## src/rtl/scan_pkg.sv

```systemverilog
// Shared state encoding, default sizing and width helpers for panel_scan_sequencer.
// The optional SCAN_DEAD_TIME_EN build adds OE blanking after each latch.
package scan_pkg;

  typedef enum logic [2:0] {
    S_IDLE,
    S_START,
    S_WAIT,
    S_CLK,
    S_WAIT_OE,
    S_LATCH
  } scan_state_t;

  localparam int DEF_PIXEL_WIDTH      = 64;
  localparam int DEF_PIXEL_HALFHEIGHT = 16;
  localparam int DEF_BITPLANES        = 8;
  localparam int DEF_FETCH_CYCLES     = 3;
  localparam int DEF_BASE_OE_CYCLES   = 2;
  localparam int DEF_DEAD_TIME        = 2;

  // Index width for a 0..n-1 counter; never narrower than one bit.
  function automatic int idx_width(input int n);
    return (n > 1) ? $clog2(n) : 1;
  endfunction

  // OE counter must hold the longest window, BASE << (planes-1).
  function automatic int oe_cnt_width(input int base, input int planes);
    return $clog2((base << (planes - 1)) + 1);
  endfunction

endpackage

```

## src/rtl/bcm_oe_timer.sv

```systemverilog
// BCM output-enable window timer: loads a window length, counts it down, and
// (with SCAN_DEAD_TIME_EN) holds OE off for DEAD_TIME cycles before counting.
module bcm_oe_timer #(
  parameter int CNT_W     = 3,
  parameter int DEAD_TIME = 2
) (
  input  logic             clk,
  input  logic             rst_n,
  input  logic             load,
  input  logic [CNT_W-1:0] load_val,
  input  logic             blank,
  output logic             oe_n,
  output logic             busy
);

  localparam int DEAD_W = (DEAD_TIME > 0) ? $clog2(DEAD_TIME + 1) : 1;

  logic [CNT_W-1:0]  cnt_q, cnt_d;
  logic [DEAD_W-1:0] dead_q, dead_d;

  always_comb begin
    // NOTE: every comb output gets a default first, so no path can infer a latch.
    cnt_d  = cnt_q;
    dead_d = dead_q;
    if (load) begin
      cnt_d = load_val;
`ifdef SCAN_DEAD_TIME_EN
      dead_d = DEAD_W'(DEAD_TIME);
`else
      dead_d = '0;
`endif
    end else if (dead_q != '0) begin
      // Window count is frozen while blanking so the full length is shown.
      dead_d = dead_q - DEAD_W'(1);
    end else if (cnt_q != '0) begin
      cnt_d = cnt_q - CNT_W'(1);
    end
  end

  always_ff @(posedge clk or negedge rst_n) begin
    // NOTE: non-blocking here so all flops update from pre-edge values together.
    if (!rst_n) begin
      cnt_q  <= '0;
      dead_q <= '0;
    end else begin
      cnt_q  <= cnt_d;
      dead_q <= dead_d;
    end
  end

  assign busy = (cnt_q != '0) || (dead_q != '0);
  assign oe_n = blank || (cnt_q == '0) || (dead_q != '0);

endmodule

```

## src/rtl/panel_scan_sequencer.sv

```systemverilog
// HUB75 scan sequencer: fetch addressing, shift clock, row latch and BCM OE timing.
// Define SCAN_DEAD_TIME_EN to blank OE for DEAD_TIME cycles after every latch.
module panel_scan_sequencer
  import scan_pkg::*;
#(
  parameter int PIXEL_WIDTH      = DEF_PIXEL_WIDTH,
  parameter int PIXEL_HALFHEIGHT = DEF_PIXEL_HALFHEIGHT,
  parameter int BITPLANES        = DEF_BITPLANES,
  parameter int FETCH_CYCLES     = DEF_FETCH_CYCLES,
  parameter int BASE_OE_CYCLES   = DEF_BASE_OE_CYCLES,
  parameter int DEAD_TIME        = DEF_DEAD_TIME
) (
  input  logic                                   clk_in,
  input  logic                                   reset_n,
  input  logic                                   enable,
  output logic [idx_width(PIXEL_WIDTH)-1:0]      column_address,
  output logic [idx_width(PIXEL_HALFHEIGHT)-1:0] row_address,
  output logic                                   pixel_load_start,
  output logic [idx_width(BITPLANES)-1:0]        bitplane,
  output logic                                   pixel_clock,
  output logic                                   row_latch,
  output logic                                   output_enable_n,
  output logic [idx_width(PIXEL_HALFHEIGHT)-1:0] row_select,
  output logic                                   frame_done
);

  localparam int COL_W  = idx_width(PIXEL_WIDTH);
  localparam int ROW_W  = idx_width(PIXEL_HALFHEIGHT);
  localparam int PLN_W  = idx_width(BITPLANES);
  localparam int WAIT_W = idx_width(FETCH_CYCLES);
  localparam int OE_W   = oe_cnt_width(BASE_OE_CYCLES, BITPLANES);

  scan_state_t       state_q, state_d;
  logic [COL_W-1:0]  col_q, col_d;
  logic [ROW_W-1:0]  row_q, row_d;
  logic [ROW_W-1:0]  rsel_q, rsel_d;
  logic [PLN_W-1:0]  plane_q, plane_d;
  logic [WAIT_W-1:0] wait_q, wait_d;

  logic              last_col, last_row, last_plane;
  logic              oe_load, oe_busy, oe_n;
  logic [OE_W-1:0]   oe_load_val;

  assign last_col    = (col_q == COL_W'(PIXEL_WIDTH - 1));
  assign last_row    = (row_q == ROW_W'(PIXEL_HALFHEIGHT - 1));
  assign last_plane  = (plane_q == PLN_W'(BITPLANES - 1));
  assign oe_load_val = OE_W'(BASE_OE_CYCLES << plane_q);

  always_comb begin
    state_d    = state_q;
    col_d      = col_q;
    row_d      = row_q;
    rsel_d     = rsel_q;
    plane_d    = plane_q;
    wait_d     = wait_q;
    oe_load    = 1'b0;
    frame_done = 1'b0;
    case (state_q)
      S_IDLE: begin
        if (enable) begin
          col_d   = '0;
          state_d = S_START;
        end
      end
      S_START: begin
        wait_d  = WAIT_W'(FETCH_CYCLES - 1);
        state_d = S_WAIT;
      end
      S_WAIT: begin
        if (wait_q == '0) state_d = S_CLK;
        else              wait_d  = wait_q - WAIT_W'(1);
      end
      S_CLK: begin
        if (!last_col) begin
          col_d   = col_q + COL_W'(1);
          state_d = S_START;
        end else if (oe_busy) begin
          state_d = S_WAIT_OE;
        end else begin
          state_d = S_LATCH;
        end
      end
      S_WAIT_OE: begin
        if (!oe_busy) state_d = S_LATCH;
      end
      S_LATCH: begin
        // Display the row just shifted while the fetch side moves on.
        oe_load = 1'b1;
        rsel_d  = row_q;
        col_d   = '0;
        if (last_plane) begin
          plane_d = '0;
          if (last_row) begin
            row_d      = '0;
            frame_done = 1'b1;
          end else begin
            row_d = row_q + ROW_W'(1);
          end
        end else begin
          plane_d = plane_q + PLN_W'(1);
        end
        state_d = enable ? S_START : S_IDLE;
      end
      default: state_d = S_IDLE;
    endcase
  end

  always_ff @(posedge clk_in or negedge reset_n) begin
    if (!reset_n) begin
      state_q <= S_IDLE;
      col_q   <= '0;
      row_q   <= '0;
      rsel_q  <= '0;
      plane_q <= '0;
      wait_q  <= '0;
    end else begin
      state_q <= state_d;
      col_q   <= col_d;
      row_q   <= row_d;
      rsel_q  <= rsel_d;
      plane_q <= plane_d;
      wait_q  <= wait_d;
    end
  end

  bcm_oe_timer #(
    .CNT_W     (OE_W),
    .DEAD_TIME (DEAD_TIME)
  ) u_oe_timer (
    .clk      (clk_in),
    .rst_n    (reset_n),
    .load     (oe_load),
    .load_val (oe_load_val),
    .blank    (state_q == S_LATCH),
    .oe_n     (oe_n),
    .busy     (oe_busy)
  );

  assign column_address   = col_q;
  assign row_address      = row_q;
  assign bitplane         = plane_q;
  assign row_select       = rsel_q;
  assign pixel_load_start = (state_q == S_START);
  assign pixel_clock      = (state_q == S_CLK);
  assign row_latch        = (state_q == S_LATCH);
  assign output_enable_n  = oe_n;

endmodule
```

## config.mk

```make
export PLATFORM = asap7
export DESIGN_NAME = panel_scan_sequencer
export DESIGN_NICKNAME = d
export VERILOG_FILES = /design/src/rtl/scan_pkg.sv /design/src/rtl/bcm_oe_timer.sv /design/src/rtl/panel_scan_sequencer.sv
export SDC_FILE = /design/constraint.sdc
export NUM_CORES = 1
export LEC_CHECK = 0
export ABC_CLOCK_PERIOD_IN_PS = 285
export BUFFER_PORTS_ARGS = -buffer_cell BUFx2_ASAP7_75t_R
export CAP_MARGIN = 5
export CELL_PAD_IN_SITES_DETAIL_PLACEMENT = 0
export CELL_PAD_IN_SITES_GLOBAL_PLACEMENT = 1
export CORE_ASPECT_RATIO = 0.7
export CORE_MARGIN = 1
export CORE_UTILIZATION = 45
export CORNER = BC
export CTS_BUF_LIST = BUFx8_ASAP7_75t_R
export CTS_CLUSTER_DIAMETER = 30
export CTS_CLUSTER_SIZE = 24
export DETAILED_ROUTE_END_ITERATION = 10
export PLACE_DENSITY_LB_ADDON = 0.2
export SYNTH_ARGS = -nofsm -noshare
export SYNTH_HDL_FRONTEND = slang
export SYNTH_HIERARCHICAL = 1
export SYNTH_MINIMUM_KEEP_SIZE = 0
export SYNTH_SLANG_ARGS = --single-unit
```

## constraint.sdc

```tcl
# times in ps, capacitances in fF
create_clock -name clk_in -period 285 [get_ports clk_in]
set_input_delay 14.25 -clock clk_in [delete_from_list [all_inputs] [get_ports clk_in]]
set_output_delay 14.25 -clock clk_in [all_outputs]
set_load 2 [all_outputs]
```

## asap7_excerpts/config.mk

```make
# Excerpt of asap7/config.mk
# The design's config.mk overrides what is set with ?=.
export DONT_USE_CELLS          = *x1p*_ASAP7* *xp*_ASAP7*
export DONT_USE_CELLS          += SDF* ICG*
export PLACE_DENSITY ?= 0.60
export MIN_ROUTING_LAYER       ?= M2
export MIN_CLK_ROUTING_LAYER   ?= M4
export MAX_ROUTING_LAYER       ?= M7
```

## asap7_excerpts/tech.lef

```lef
# Excerpt of asap7/lef/asap7_tech_1x_201209.lef
LAYER M2
  TYPE ROUTING ;
  DIRECTION HORIZONTAL ;
  WIDTH 0.018 ;
  PITCH 0.045 0.036 ;
END M2
LAYER M3
  TYPE ROUTING ;
  DIRECTION VERTICAL ;
  PITCH 0.036 ;
  WIDTH 0.018 ;
END M3
LAYER M4
  TYPE ROUTING ;
  DIRECTION HORIZONTAL ;
  PITCH 0.048 ;
  WIDTH 0.024 ;
END M4
LAYER M5
  TYPE ROUTING ;
  DIRECTION VERTICAL ;
  PITCH 0.048 ;
  WIDTH 0.024 ;
END M5
LAYER M6
  TYPE ROUTING ;
  DIRECTION HORIZONTAL ;
  PITCH 0.064 ;
  WIDTH 0.032 ;
END M6
LAYER M7
  TYPE ROUTING ;
  DIRECTION VERTICAL ;
  PITCH 0.064 ;
  WIDTH 0.032 ;
  TYPE ROUTING ;
  DIRECTION VERTICAL ;
END M7
# Excerpt of asap7/lef/asap7sc7p5t_28_R_1x_220121a.lef
SITE asap7sc7p5t
  CLASS CORE ;
  SIZE 0.054 BY 0.270 ;
END asap7sc7p5t
```

## asap7_excerpts/setRC.tcl

```tcl
# Excerpt of asap7/setRC.tcl
# kohm/um and fF/um, for estimates until the routed wires are extracted.
set_layer_rc -layer M2 -resistance 4.62311E-02 -capacitance 1.84542E-01
set_layer_rc -layer M3 -resistance 3.63251E-02 -capacitance 1.53955E-01
set_layer_rc -layer M4 -resistance 2.03083E-02 -capacitance 1.89434E-01
set_layer_rc -layer M5 -resistance 1.93005E-02 -capacitance 1.71593E-01
set_layer_rc -layer M6 -resistance 1.18619E-02 -capacitance 1.76146E-01
set_layer_rc -layer M7 -resistance 1.25311E-02 -capacitance 1.47030E-01
set_wire_rc -signal -resistance 3.23151E-02 -capacitance 1.73323E-01
set_wire_rc -clock -resistance 5.13971E-02 -capacitance 1.44549E-01
```

## asap7_excerpts/cells.lib

```liberty
/* An excerpt, not the whole library; the values are those that the flow read. Cells: for some kinds
   of gate, the type with the most total area after synthesis (run 1). Some cells of the worst setup
   path after synthesis (run 1) are included. Some of that path's arcs have their delay table, with
   only the index points near the path's slews and loads. Units and nominal conditions, the same in
   each file, are given once. Everything else is left out. */
/* asap7/lib/NLDM/asap7sc7p5t_AO_RVT_FF_nldm_211120.lib.gz */
library (asap7sc7p5t_AO_RVT_FF_nldm_211120) {
  delay_model : table_lookup;
  capacitive_load_unit (1,ff);
  leakage_power_unit : "1pW";
  time_unit : "1ps";
  voltage_unit : "1V";
  nom_temperature : 0;
  nom_voltage : 0.77;
  operating_conditions (PVT_0P77V_0C) {
    process : 1;
    temperature : 0;
    voltage : 0.77;
  }
  cell (AO21x1_ASAP7_75t_R) {
    area : 0.08748;
    leakage_power () {
      value : 82.0151;
    }
    pin (Y) {
      direction : output;
      function : "(A1 * A2) + (B)";
    }
    pin (A1) {
      direction : input;
      capacitance : 0.620008;
      rise_capacitance : 0.620008;
      fall_capacitance : 0.611597;
    }
    pin (A2) {
      direction : input;
      capacitance : 0.634173;
      rise_capacitance : 0.634173;
      fall_capacitance : 0.634001;
    }
    pin (B) {
      direction : input;
      capacitance : 0.634463;
      rise_capacitance : 0.626818;
      fall_capacitance : 0.634463;
    }
  }
}
/* asap7/lib/NLDM/asap7sc7p5t_INVBUF_RVT_FF_nldm_220122.lib.gz */
library (asap7sc7p5t_INVBUF_RVT_FF_nldm_211120) {
  lu_table_template (delay_template_7x7_x1) {
    variable_1 : input_net_transition;
    variable_2 : total_output_net_capacitance;
  }
  cell (BUFx2_ASAP7_75t_R) {
    area : 0.0729;
    pin (Y) {
      direction : output;
      function : "A";
      timing () {
        related_pin : "A";
        timing_sense : positive_unate;
        timing_type : combinational;
        cell_rise (delay_template_7x7_x1) {
          index_1 ("10, 20");
          index_2 ("2.88, 5.76, 11.52, 23.04");
          values ( \
            "16.6819, 20.7855, 28.5441, 43.7948", \
            "19.4002, 23.4934, 31.2509, 46.5124" \
          );
        }
      }
    }
    pin (A) {
      direction : input;
      capacitance : 0.577042;
      rise_capacitance : 0.577042;
      fall_capacitance : 0.576706;
    }
  }
  cell (INVx1_ASAP7_75t_R) {
    area : 0.04374;
    pin (Y) {
      direction : output;
      function : "!A";
      timing () {
        related_pin : "A";
        timing_sense : negative_unate;
        timing_type : combinational;
        cell_rise (delay_template_7x7_x1) {
          index_1 ("10, 20, 40");
          index_2 ("1.44, 2.88, 5.76");
          values ( \
            "8.77241, 12.5882, 20.1878", \
            "11.5546, 16.0743, 23.6779", \
            "15.3862, 21.4407, 30.6086" \
          );
        }
      }
    }
    pin (A) {
      direction : input;
      capacitance : 0.683716;
      rise_capacitance : 0.683678;
      fall_capacitance : 0.683716;
    }
  }
}
/* asap7/lib/NLDM/asap7sc7p5t_SIMPLE_RVT_FF_nldm_211120.lib.gz */
library (asap7sc7p5t_SIMPLE_RVT_FF_nldm_250407) {
  lu_table_template (delay_template_7x7) {
    variable_1 : input_net_transition;
    variable_2 : total_output_net_capacitance;
  }
  cell (AND2x2_ASAP7_75t_R) {
    area : 0.08748;
    cell_leakage_power : 91.3895;
    leakage_power () {
      value : 91.3895;
    }
    pin (Y) {
      direction : output;
      function : "(A * B)";
      timing () {
        related_pin : "B";
        timing_sense : positive_unate;
        timing_type : combinational;
        cell_rise (delay_template_7x7) {
          index_1 ("10, 20, 40");
          index_2 ("1.44, 2.88");
          values ( \
            "16.0074, 18.5079", \
            "18.674, 21.1732", \
            "22.2, 24.7497" \
          );
        }
      }
    }
    pin (A) {
      direction : input;
      capacitance : 0.565527;
      rise_capacitance : 0.565527;
      fall_capacitance : 0.554236;
    }
    pin (B) {
      direction : input;
      capacitance : 0.577011;
      rise_capacitance : 0.576139;
      fall_capacitance : 0.577011;
    }
  }
  cell (NAND2x2_ASAP7_75t_R) {
    area : 0.1458;
    pin (Y) {
      direction : output;
      function : "(!A) + (!B)";
      timing () {
        related_pin : "B";
        timing_sense : negative_unate;
        timing_type : combinational;
        cell_rise (delay_template_7x7) {
          index_1 ("20, 40");
          index_2 ("1.44, 2.88, 5.76");
          values ( \
            "10.1703, 12.9648, 17.418", \
            "13.4707, 17.103, 22.9483" \
          );
        }
      }
    }
    pin (A) {
      direction : input;
      capacitance : 2.09909;
      rise_capacitance : 2.09909;
      fall_capacitance : 2.03619;
    }
    pin (B) {
      direction : input;
      capacitance : 2.22176;
      rise_capacitance : 2.21795;
      fall_capacitance : 2.22176;
    }
  }
  cell (NOR2x2_ASAP7_75t_R) {
    area : 0.1458;
    pin (Y) {
      direction : output;
      function : "(!A * !B)";
      timing () {
        related_pin : "B";
        timing_sense : negative_unate;
        timing_type : combinational;
        cell_fall (delay_template_7x7) {
          index_1 ("40, 80");
          index_2 ("5.76, 11.52");
          values ( \
            "20.1329, 28.7236", \
            "26.023, 37.358" \
          );
        }
      }
    }
    pin (A) {
      direction : input;
      capacitance : 2.10831;
      rise_capacitance : 2.03878;
      fall_capacitance : 2.10831;
    }
    pin (B) {
      direction : input;
      capacitance : 2.22658;
      rise_capacitance : 2.22658;
      fall_capacitance : 2.22236;
    }
  }
}
/* asap7/lib/NLDM/asap7sc7p5t_SEQ_RVT_FF_nldm_220123.lib */
library (asap7sc7p5t_SEQ_RVT_FF_nldm_220123) {
  lu_table_template (delay_template_7x7) {
    variable_1 : input_net_transition;
    variable_2 : total_output_net_capacitance;
  }
  cell (DFFASRHQNx1_ASAP7_75t_R) {
    area : 0.37908;
    leakage_power () {
      value : 190.671;
    }
    pin (QN) {
      direction : output;
      function : "IQN";
      timing () {
        related_pin : "CLK";
        timing_sense : non_unate;
        timing_type : rising_edge;
        cell_rise (delay_template_7x7) {
          index_1 ("5, 10");
          index_2 ("5.76, 11.52, 23.04");
          values ( \
            "55.9834, 72.4464, 103.23", \
            "57.5094, 74.0094, 104.727" \
          );
        }
      }
    }
    pin (CLK) {
      direction : input;
      capacitance : 0.503152;
      rise_capacitance : 0.503152;
      fall_capacitance : 0.502958;
    }
    pin (D) {
      direction : input;
      capacitance : 0.623429;
      rise_capacitance : 0.623429;
      fall_capacitance : 0.620511;
    }
    pin (RESETN) {
      direction : input;
      capacitance : 0.802909;
      rise_capacitance : 0.802909;
      fall_capacitance : 0.800303;
    }
    pin (SETN) {
      direction : input;
      capacitance : 1.16446;
      rise_capacitance : 1.16211;
      fall_capacitance : 1.16446;
    }
    ff (IQN,IQNN) {
      clear : "!SETN";
      clocked_on : "CLK";
      next_state : "!D";
      preset : "!RESETN";
    }
  }
}
```

## Cells and area after synthesis (run 1), for the excerpt's cell types

Instances and area:

| cell type | number | area (µm²) |
|---|---|---|
| DFFASRHQNx1 | 33 | 12.510 |
| AO21x1 | 19 | 1.662 |
| AND2x2 | 16 | 1.400 |
| INVx1 | 30 | 1.312 |
| BUFx2 | 4 | 0.292 |
| NAND2x2 | 2 | 0.292 |
| NOR2x2 | 2 | 0.292 |
| types not in the excerpt (33) | 102 | 11.518 |
| total | 208 | 29.277 |

## Slew, load and delay along the worst setup path after synthesis (run 1)

No wires, ideal clock.

| launch | value |
|---|---|
| kind | reg2reg |
| launch clock arrival | 0.0 ps |

Arcs:

| cell type | pins | edges | slew at the input (ps) | output load (fF) | arc delay (ps) |
|---|---|---|---|---|---|
| DFFASRHQNx1 | CLK->QN | rise->rise | 0.0 | 6.59 | 56.8 |
| NOR2x2 | B->Y | rise->fall | 48.5 | 5.98 | 21.7 |
| NAND2x2 | B->Y | fall->rise | 26.0 | 5.66 | 18.9 |
| INVx2 | A->Y | rise->fall | 23.4 | 7.21 | 16.7 |
| INVx1 | A->Y | fall->rise | 22.1 | 2.31 | 14.8 |
| BUFx2 | A->Y | rise->rise | 18.9 | 5.80 | 23.2 |
| AND2x2 | B->Y | rise->rise | 20.3 | 1.38 | 18.6 |
| OAI21x1 | B->Y | rise->fall | 8.6 | 0.43 | 6.8 |
| OA211x2 | B->Y | fall->fall | 9.9 | 0.62 | 25.5 |

| end of the path | value |
|---|---|
| data arrival time | 203.0 ps |
| data required time | 279.1 ps |
| slack | 76.0 ps |

==> results.cfg, run 1 <==
[run_status]
status = finished, final reports clean

[pwr]
comb_power_share = 0.431
ir_worst_vdd_uv = 5150
leakage_nw = 18.4
p_int_mw = 0.363
power_mw = 0.576
p_per_area_nw_per_um2 = 16800
power_frac_clock = 0.271
pwr-share-seq = 0.297
net-switching-power_mw = 0.213
switching_share = 0.370

[die]
die_w_um = 11.6
start_util = 0.470
num_rows = 24
die-area_um2 = 102
die_h_um = 8.75
core_um2 = 62.3
io_pins = 25

[placement]
post-dp-hpwl_um = 388
pre_cts_slack_ps = 65.1
port_buffers = 24
dpl_cell_area_um2 = 33.1
routabilityCongestion = 0.553

[sta]
slew_headroom = 0.654
setup_viol = 0
fmax_ghz = 4.42
min_period_over_period = 0.794
fin_skew_ps = 1.29
fin_tns_setup_ps = 0
fin_ws_ps = 58.6
tightest_slew_ps = 111
finalHoldViolCount = 0
period_needed_ps = 226
drv_slew = 0
rsz0062_at_grt = no

[synth]
ys.warnings.count = 33
synth_most_common_cell = DFFASRHQNx1
synth_ff_type = DFFASRHQNx1
synthArstFlopShare = 1.00
synth.yosys.seq_area_share = 0.427
ys_types = 40
synth_top_area_frac = 0.427
synth_top_cell_by_area = DFFASRHQNx1
syn_inst = 208
ys_top_cells_by_count = DFFASRHQNx1 (33), INVx1 (30), AO21x1 (19), AND2x2 (16), AND3x1 (14)
synthTopCellsByArea = DFFASRHQNx1 (43%), AO21x1 (5.7%), AND2x2 (4.8%), INVx1 (4.5%), AND3x1 (4.2%)
synth_seq_cells = 33
avgSynthCellArea_um2 = 0.141
netlist_area_um2 = 29.3

[cells_and_area]
final_util = 0.551
multi_input_area_um2 = 14.3
layout-drive-gt1-share = 0.343
fill_cells = 352
n_antenna_cell = 0
design_area_um2 = 34.3
fin_nets = 268
area_growth_pct = 17.2
seqCellArea_um2 = 12.5

[setup_path]
cp_max_fo = 18
r2r-end = u_oe_timer/cnt_q[4]
cp-end-kind = flip-flop
required_ps = 315
worstSetupStartpointType = flip-flop
r2r_slack_ps = 59
critPathArrivalTime_ps = 257
ff2ff_path_depth = 7
crit_type = reg2reg
crit_start = state_q[0]
r2r_start = state_q[0]

[clocking]
cts_max_path_buffers = 2
numCtsBuffers = 5
clk_pin_slew_ps = 11
post_cts_resized = 0
root_buffer = BUFx8
cts.sinks = 33
tritoncts = done
h-tree-depth = 2
insertion_delay_ps = 35

[route]
drcViolationCount = 0
viasPerCell = 6.41
wl_m4_um = 50
drt-m2-wl_um = 241
routedWlPerCell_um = 1.68
dr.first_iter.drc_count = 70
ant_nets = 0
routed_wl_um = 525
routed-via-count = 2007
wl_m3_um = 217
drt_pass1_iterations = 5

[grt]
grt_pass1_vias = 1827
grt-ovfl-total = 0
grt_max_degree = 34
grt_use_total = 0.0654
grt_first_pass_wirelength_um = 851

[min_path]
hp-class = in2async

[job]
maxCapViolCount = 0
-- worst max path at each step --
stage,endpoint,slack [ps]
after floorplan,u_oe_timer/cnt_q[4],76
after global placement,u_oe_timer/cnt_q[3],68
after detailed placement,u_oe_timer/cnt_q[2],65
after CTS,u_oe_timer/cnt_q[4],63
after global routing,u_oe_timer/cnt_q[4],50
final,u_oe_timer/cnt_q[4],59
-- cells by family after synthesis --
group,after synthesis,share of synthesized area
AND/OR/NAND/NOR,73,0.251
XOR/XNOR,9,0.0503
buffers and inverters,41,0.0797
other,3,0.00448
flip-flops,33,0.427
AO/OA/AOI/OAI,49,0.187
-- routing by layer --
metal	global-route usage	vias to the layer above	share of wire
M1	-	775	-
M2	0.177	1102	0.46
M3	0.101	110	0.41
M4	0.0255	20	0.095
M5	0.0199	0	0.029
M6	0	0	0
M7	0	-	0
-- per-stage QoR --
step,instances,hold slack (ps)
after floorplan,239,-2.65
after global routing,313,11.4
after CTS,313,9.01
after detailed placement,305,35.9
final,313,7.48
after global placement,305,36.8
-- worst max-delay path, cell delays in order, from the launching register on --
cell         delay, ps
DFFASRHQNx1         48
NOR2x2              20
NAND2x2             20
INVx2               26
INVx1               41
AND2x2              25
OAI21x1              7
OA211x2             26
-- cell usage in the layout, fill, tap and decap left out, types with 7 or more instances in the layout --
master,count
BUFx2,25
AND3x1,14
INVx1,31
TIEHIx1,33
AO21x1,19
AND2x2,16
OA21x2,7
OR3x1,8
DFFASRHQNx1,33
OA211x2,7
OAI21x1,7
-- power groups by stage --
stage	logic (mW)	registers, mW	clock network (mW)
final	0.248	0.171	0.156
after global routing	0.260	0.172	0.162
after CTS	0.249	0.171	0.157
after detailed placement	0.249	0.173	0
after global placement	0.248	0.174	0
after floorplan	0.228	0.164	0
-- timing repair --
item,4_1_cts,5_1_grt
hold buffers,1,0
setup buffers,0,0
endpoints found under the setup margin,0,0
endpoints found under the hold margin,9,0
-- area by class of cell --
type / instances / area share
Clock buffer: 6 / 0.0306
Inverter: 32 / 0.0416
Clock inverter: 1 / 0.00127
Multi-Input combinational cell: 131 / 0.417
Tie cell: 34 / 0.0433
Sequential cell: 33 / 0.365
Tap cell: 48 / 0.0408
Timing Repair Buffer: 28 / 0.0608
-- registers in the layout (all words and copies together) (netlist names) --
register	flops
column_address	6
wait_q	2
bitplane	3
row_select	4
state_q	3
u_oe_timer/cnt_q	9
u_oe_timer/dead_q	2
row_address	4
Power figures use the tool's default switching activity.
==> inputs of run 2 (changes only) <==
ABC_AREA = 1   (was not set)
ABC_CLOCK_PERIOD_IN_PS = 210   (was 285)
clock period = 210 ps   (was 285 ps; I/O delays follow)
==> results.cfg, run 2 <==
[sta]
fin_ws_ps = 6.29
finalHoldViolCount = 0
drv_slew = 0
setup_viol = 0
period_needed_ps = 204
fmax_ghz = 4.91
slew_headroom = 0.640
fin_skew_ps = 1.50
tightest_slew_ps = 115
min_period_over_period = 0.970
rsz0062_at_grt = yes

[clocking]
insertion_delay_ps = 35
root_buffer = BUFx8
clk_pin_slew_ps = 11
numCtsBuffers = 5
cts_max_path_buffers = 2
h-tree-depth = 2
tritoncts = done
cts.sinks = 33

[grt]
grt_first_pass_wirelength_um = 869
grt_use_total = 0.0601
grt-ovfl-total = 0
grt_max_degree = 34
grt_pass1_vias = 1874

[cells_and_area]
largest_reg_flops = 9
final_util = 0.554
layout_commonest_cell = NAND2x1
fill_cells = 410
mostFrequentLayoutCells = NAND2x1 (36), DFFASRHQNx1 (33), TIEHIx1 (33)
fin_nets = 317
top_register = u_oe_timer/cnt_q
layout-drive-gt1-share = 0.308
area_growth_pct = 20.3
n_antenna_cell = 0

[placement]
pre_cts_slack_ps = 13.0
routabilityCongestion = 0.519
port_buffers = 24
post-dp-hpwl_um = 403

[pwr]
p_int_mw = 0.699
net-switching-power_mw = 0.489
leakage_nw = 21.1
ir_worst_vdd_uv = 6720
power_frac_clock = 0.198
comb_power_share = 0.524
switching_share = 0.412
p_per_area_nw_per_um2 = 30100
pwr-share-seq = 0.277

[synth]
synth_top_area_frac = 0.381
synth_most_common_cell = NAND2x1
syn_inst = 241
netlist_area_um2 = 32.8
synth.yosys.seq_area_share = 0.381
ys_types = 32
ys_top_cells_by_count = NAND2x1 (37), DFFASRHQNx1 (33), INVx1 (32), OAI21x1 (24), NOR2x1 (18)
synthArstFlopShare = 1.00
synth_seq_cells = 33
avgSynthCellArea_um2 = 0.136
synth_ff_type = DFFASRHQNx1
synth_top_cell_by_area = DFFASRHQNx1
synthTopCellsByArea = DFFASRHQNx1 (38%), NAND2x1 (9.9%), OAI21x1 (8.5%), NOR2x1 (4.8%), INVx1 (4.3%)
ys.warnings.count = 33

[setup_path]
critPathArrivalTime_ps = 193
crit_type = reg2out
cp_max_fo = 4
cp-end-kind = output pin
required_ps = 200
worstSetupStartpointType = flip-flop

[die]
die-area_um2 = 112
die_h_um = 9.14
die_w_um = 12.2
start_util = 0.460
core_um2 = 71.3
io_pins = 25
num_rows = 26

[route]
dr.first_iter.drc_count = 37
routed-via-count = 2147
viasPerCell = 5.85
routed_wl_um = 535
routedWlPerCell_um = 1.46
drcViolationCount = 0
drt_pass1_iterations = 3
ant_nets = 0

[job]
maxCapViolCount = 0

[min_path]
hp-class = in2async

[run_status]
status = finished, final reports clean
## run 2: cell types whose count changed in the layout (fill, tap and decap cells not counted), moves of 5 or more
cell / change
NAND2x1: +30
OA211x2: -7
OR4x1: -5
AO21x1: -8
OR3x1: -7
AND2x2: -7
BUFx3: +12
XOR2x2: +6
XNOR2x2: -6
OAI21x1: +17
NOR2x1: +14
## run 2: power groups by stage
stage / clock [mW] / combinational, mW / sequential, mW
6_report: 0.236 / 0.623 / 0.330
4_1_cts: 0.239 / 0.585 / 0.331
5_1_grt: 0.246 / 0.651 / 0.333
3_3_place_gp: 0 / 0.553 / 0.343
2_1_floorplan: 0 / 0.484 / 0.339
3_5_place_dp: 0 / 0.554 / 0.345
## run 2: worst paths after layout
check / start / to / slack (ps) / cells past startpoint
worst max-delay path: u_oe_timer/cnt_q[5] / output_enable_n / 6 / 6
worst max register to register: u_oe_timer/cnt_q[1] / u_oe_timer/cnt_q[7] / 10 / 7
min in group clk_in: enable / state_q[0] / 6 / 4
worst min-delay path: reset_n / row_address[0] / 1 / 2
worst min register to register: wait_q[0] / wait_q[0] / 47 / 1
max in group asynchronous: reset_n / u_oe_timer/cnt_q[0] / 181 / 2
## run 2: metal layers
metal  vias to the layer above  routed length (µm)  GRT usage
M1                         858                   -          -
M2                        1202                 255      0.165
M3                          69                 231     0.0966
M4                          18                  32     0.0172
M5                           0                  14     0.0188
M6                           0                   0          0
M7                           -                   0          0
## run 2: cells by family (layout without fill, tap and decap cells)
family          after synthesis  in the layout  synth area share
simple gates                101            101             0.324
compound gates               48             48             0.160
buf+inv                      48             91            0.0907
flops                        33             33             0.381
xor+xnor                      8              8            0.0396
other cells                   3             34           0.00400
## run 2: final cells by class
cell class / instances / area (µm²) / area share
clock inverters: 1 / 0.0583 / 0.00148
well taps: 52 / 1.52 / 0.0384
tie cells: 34 / 1.49 / 0.0377
clock buffers: 7 / 1.22 / 0.0310
flip-flops and latches: 33 / 12.5 / 0.317
inverters: 41 / 2.03 / 0.0513
repair buffers: 42 / 3.40 / 0.0861
multi-input cells: 157 / 17.2 / 0.437
## run 2: critical path: stages, from the launching register on
cell and delay, ps:
DFFASRHQNx1 51, NAND2x2 20, NOR2x2 17, NAND2x2 15, OAI21x1 16, OR2x2 21, BUFx2 15
## run 2: timing repair
action | in CTS | in global routing
resized for setup | 2 | 2
hold endpoints to repair | 33 | 0
pin swaps | 0 | 1
hold buffers | 1 | 0
setup buffers | 3 | 8
endpoints found under the setup margin | 2 | 2
## run 2: metrics by stage
stage                     std cells  area [µm²]  TNS (ps)  hold slack [ps]  power (mW)
after floorplan                 272        34.2         0            -6.40       0.823
after global placement          347        37.0         0             33.4       0.897
after detailed placement        347        37.0         0             33.8       0.898
after CTS                       359        38.7         0             4.67        1.16
after global routing            367        39.5    -0.615             6.02        1.23
final                           367        39.5         0             1.24        1.19
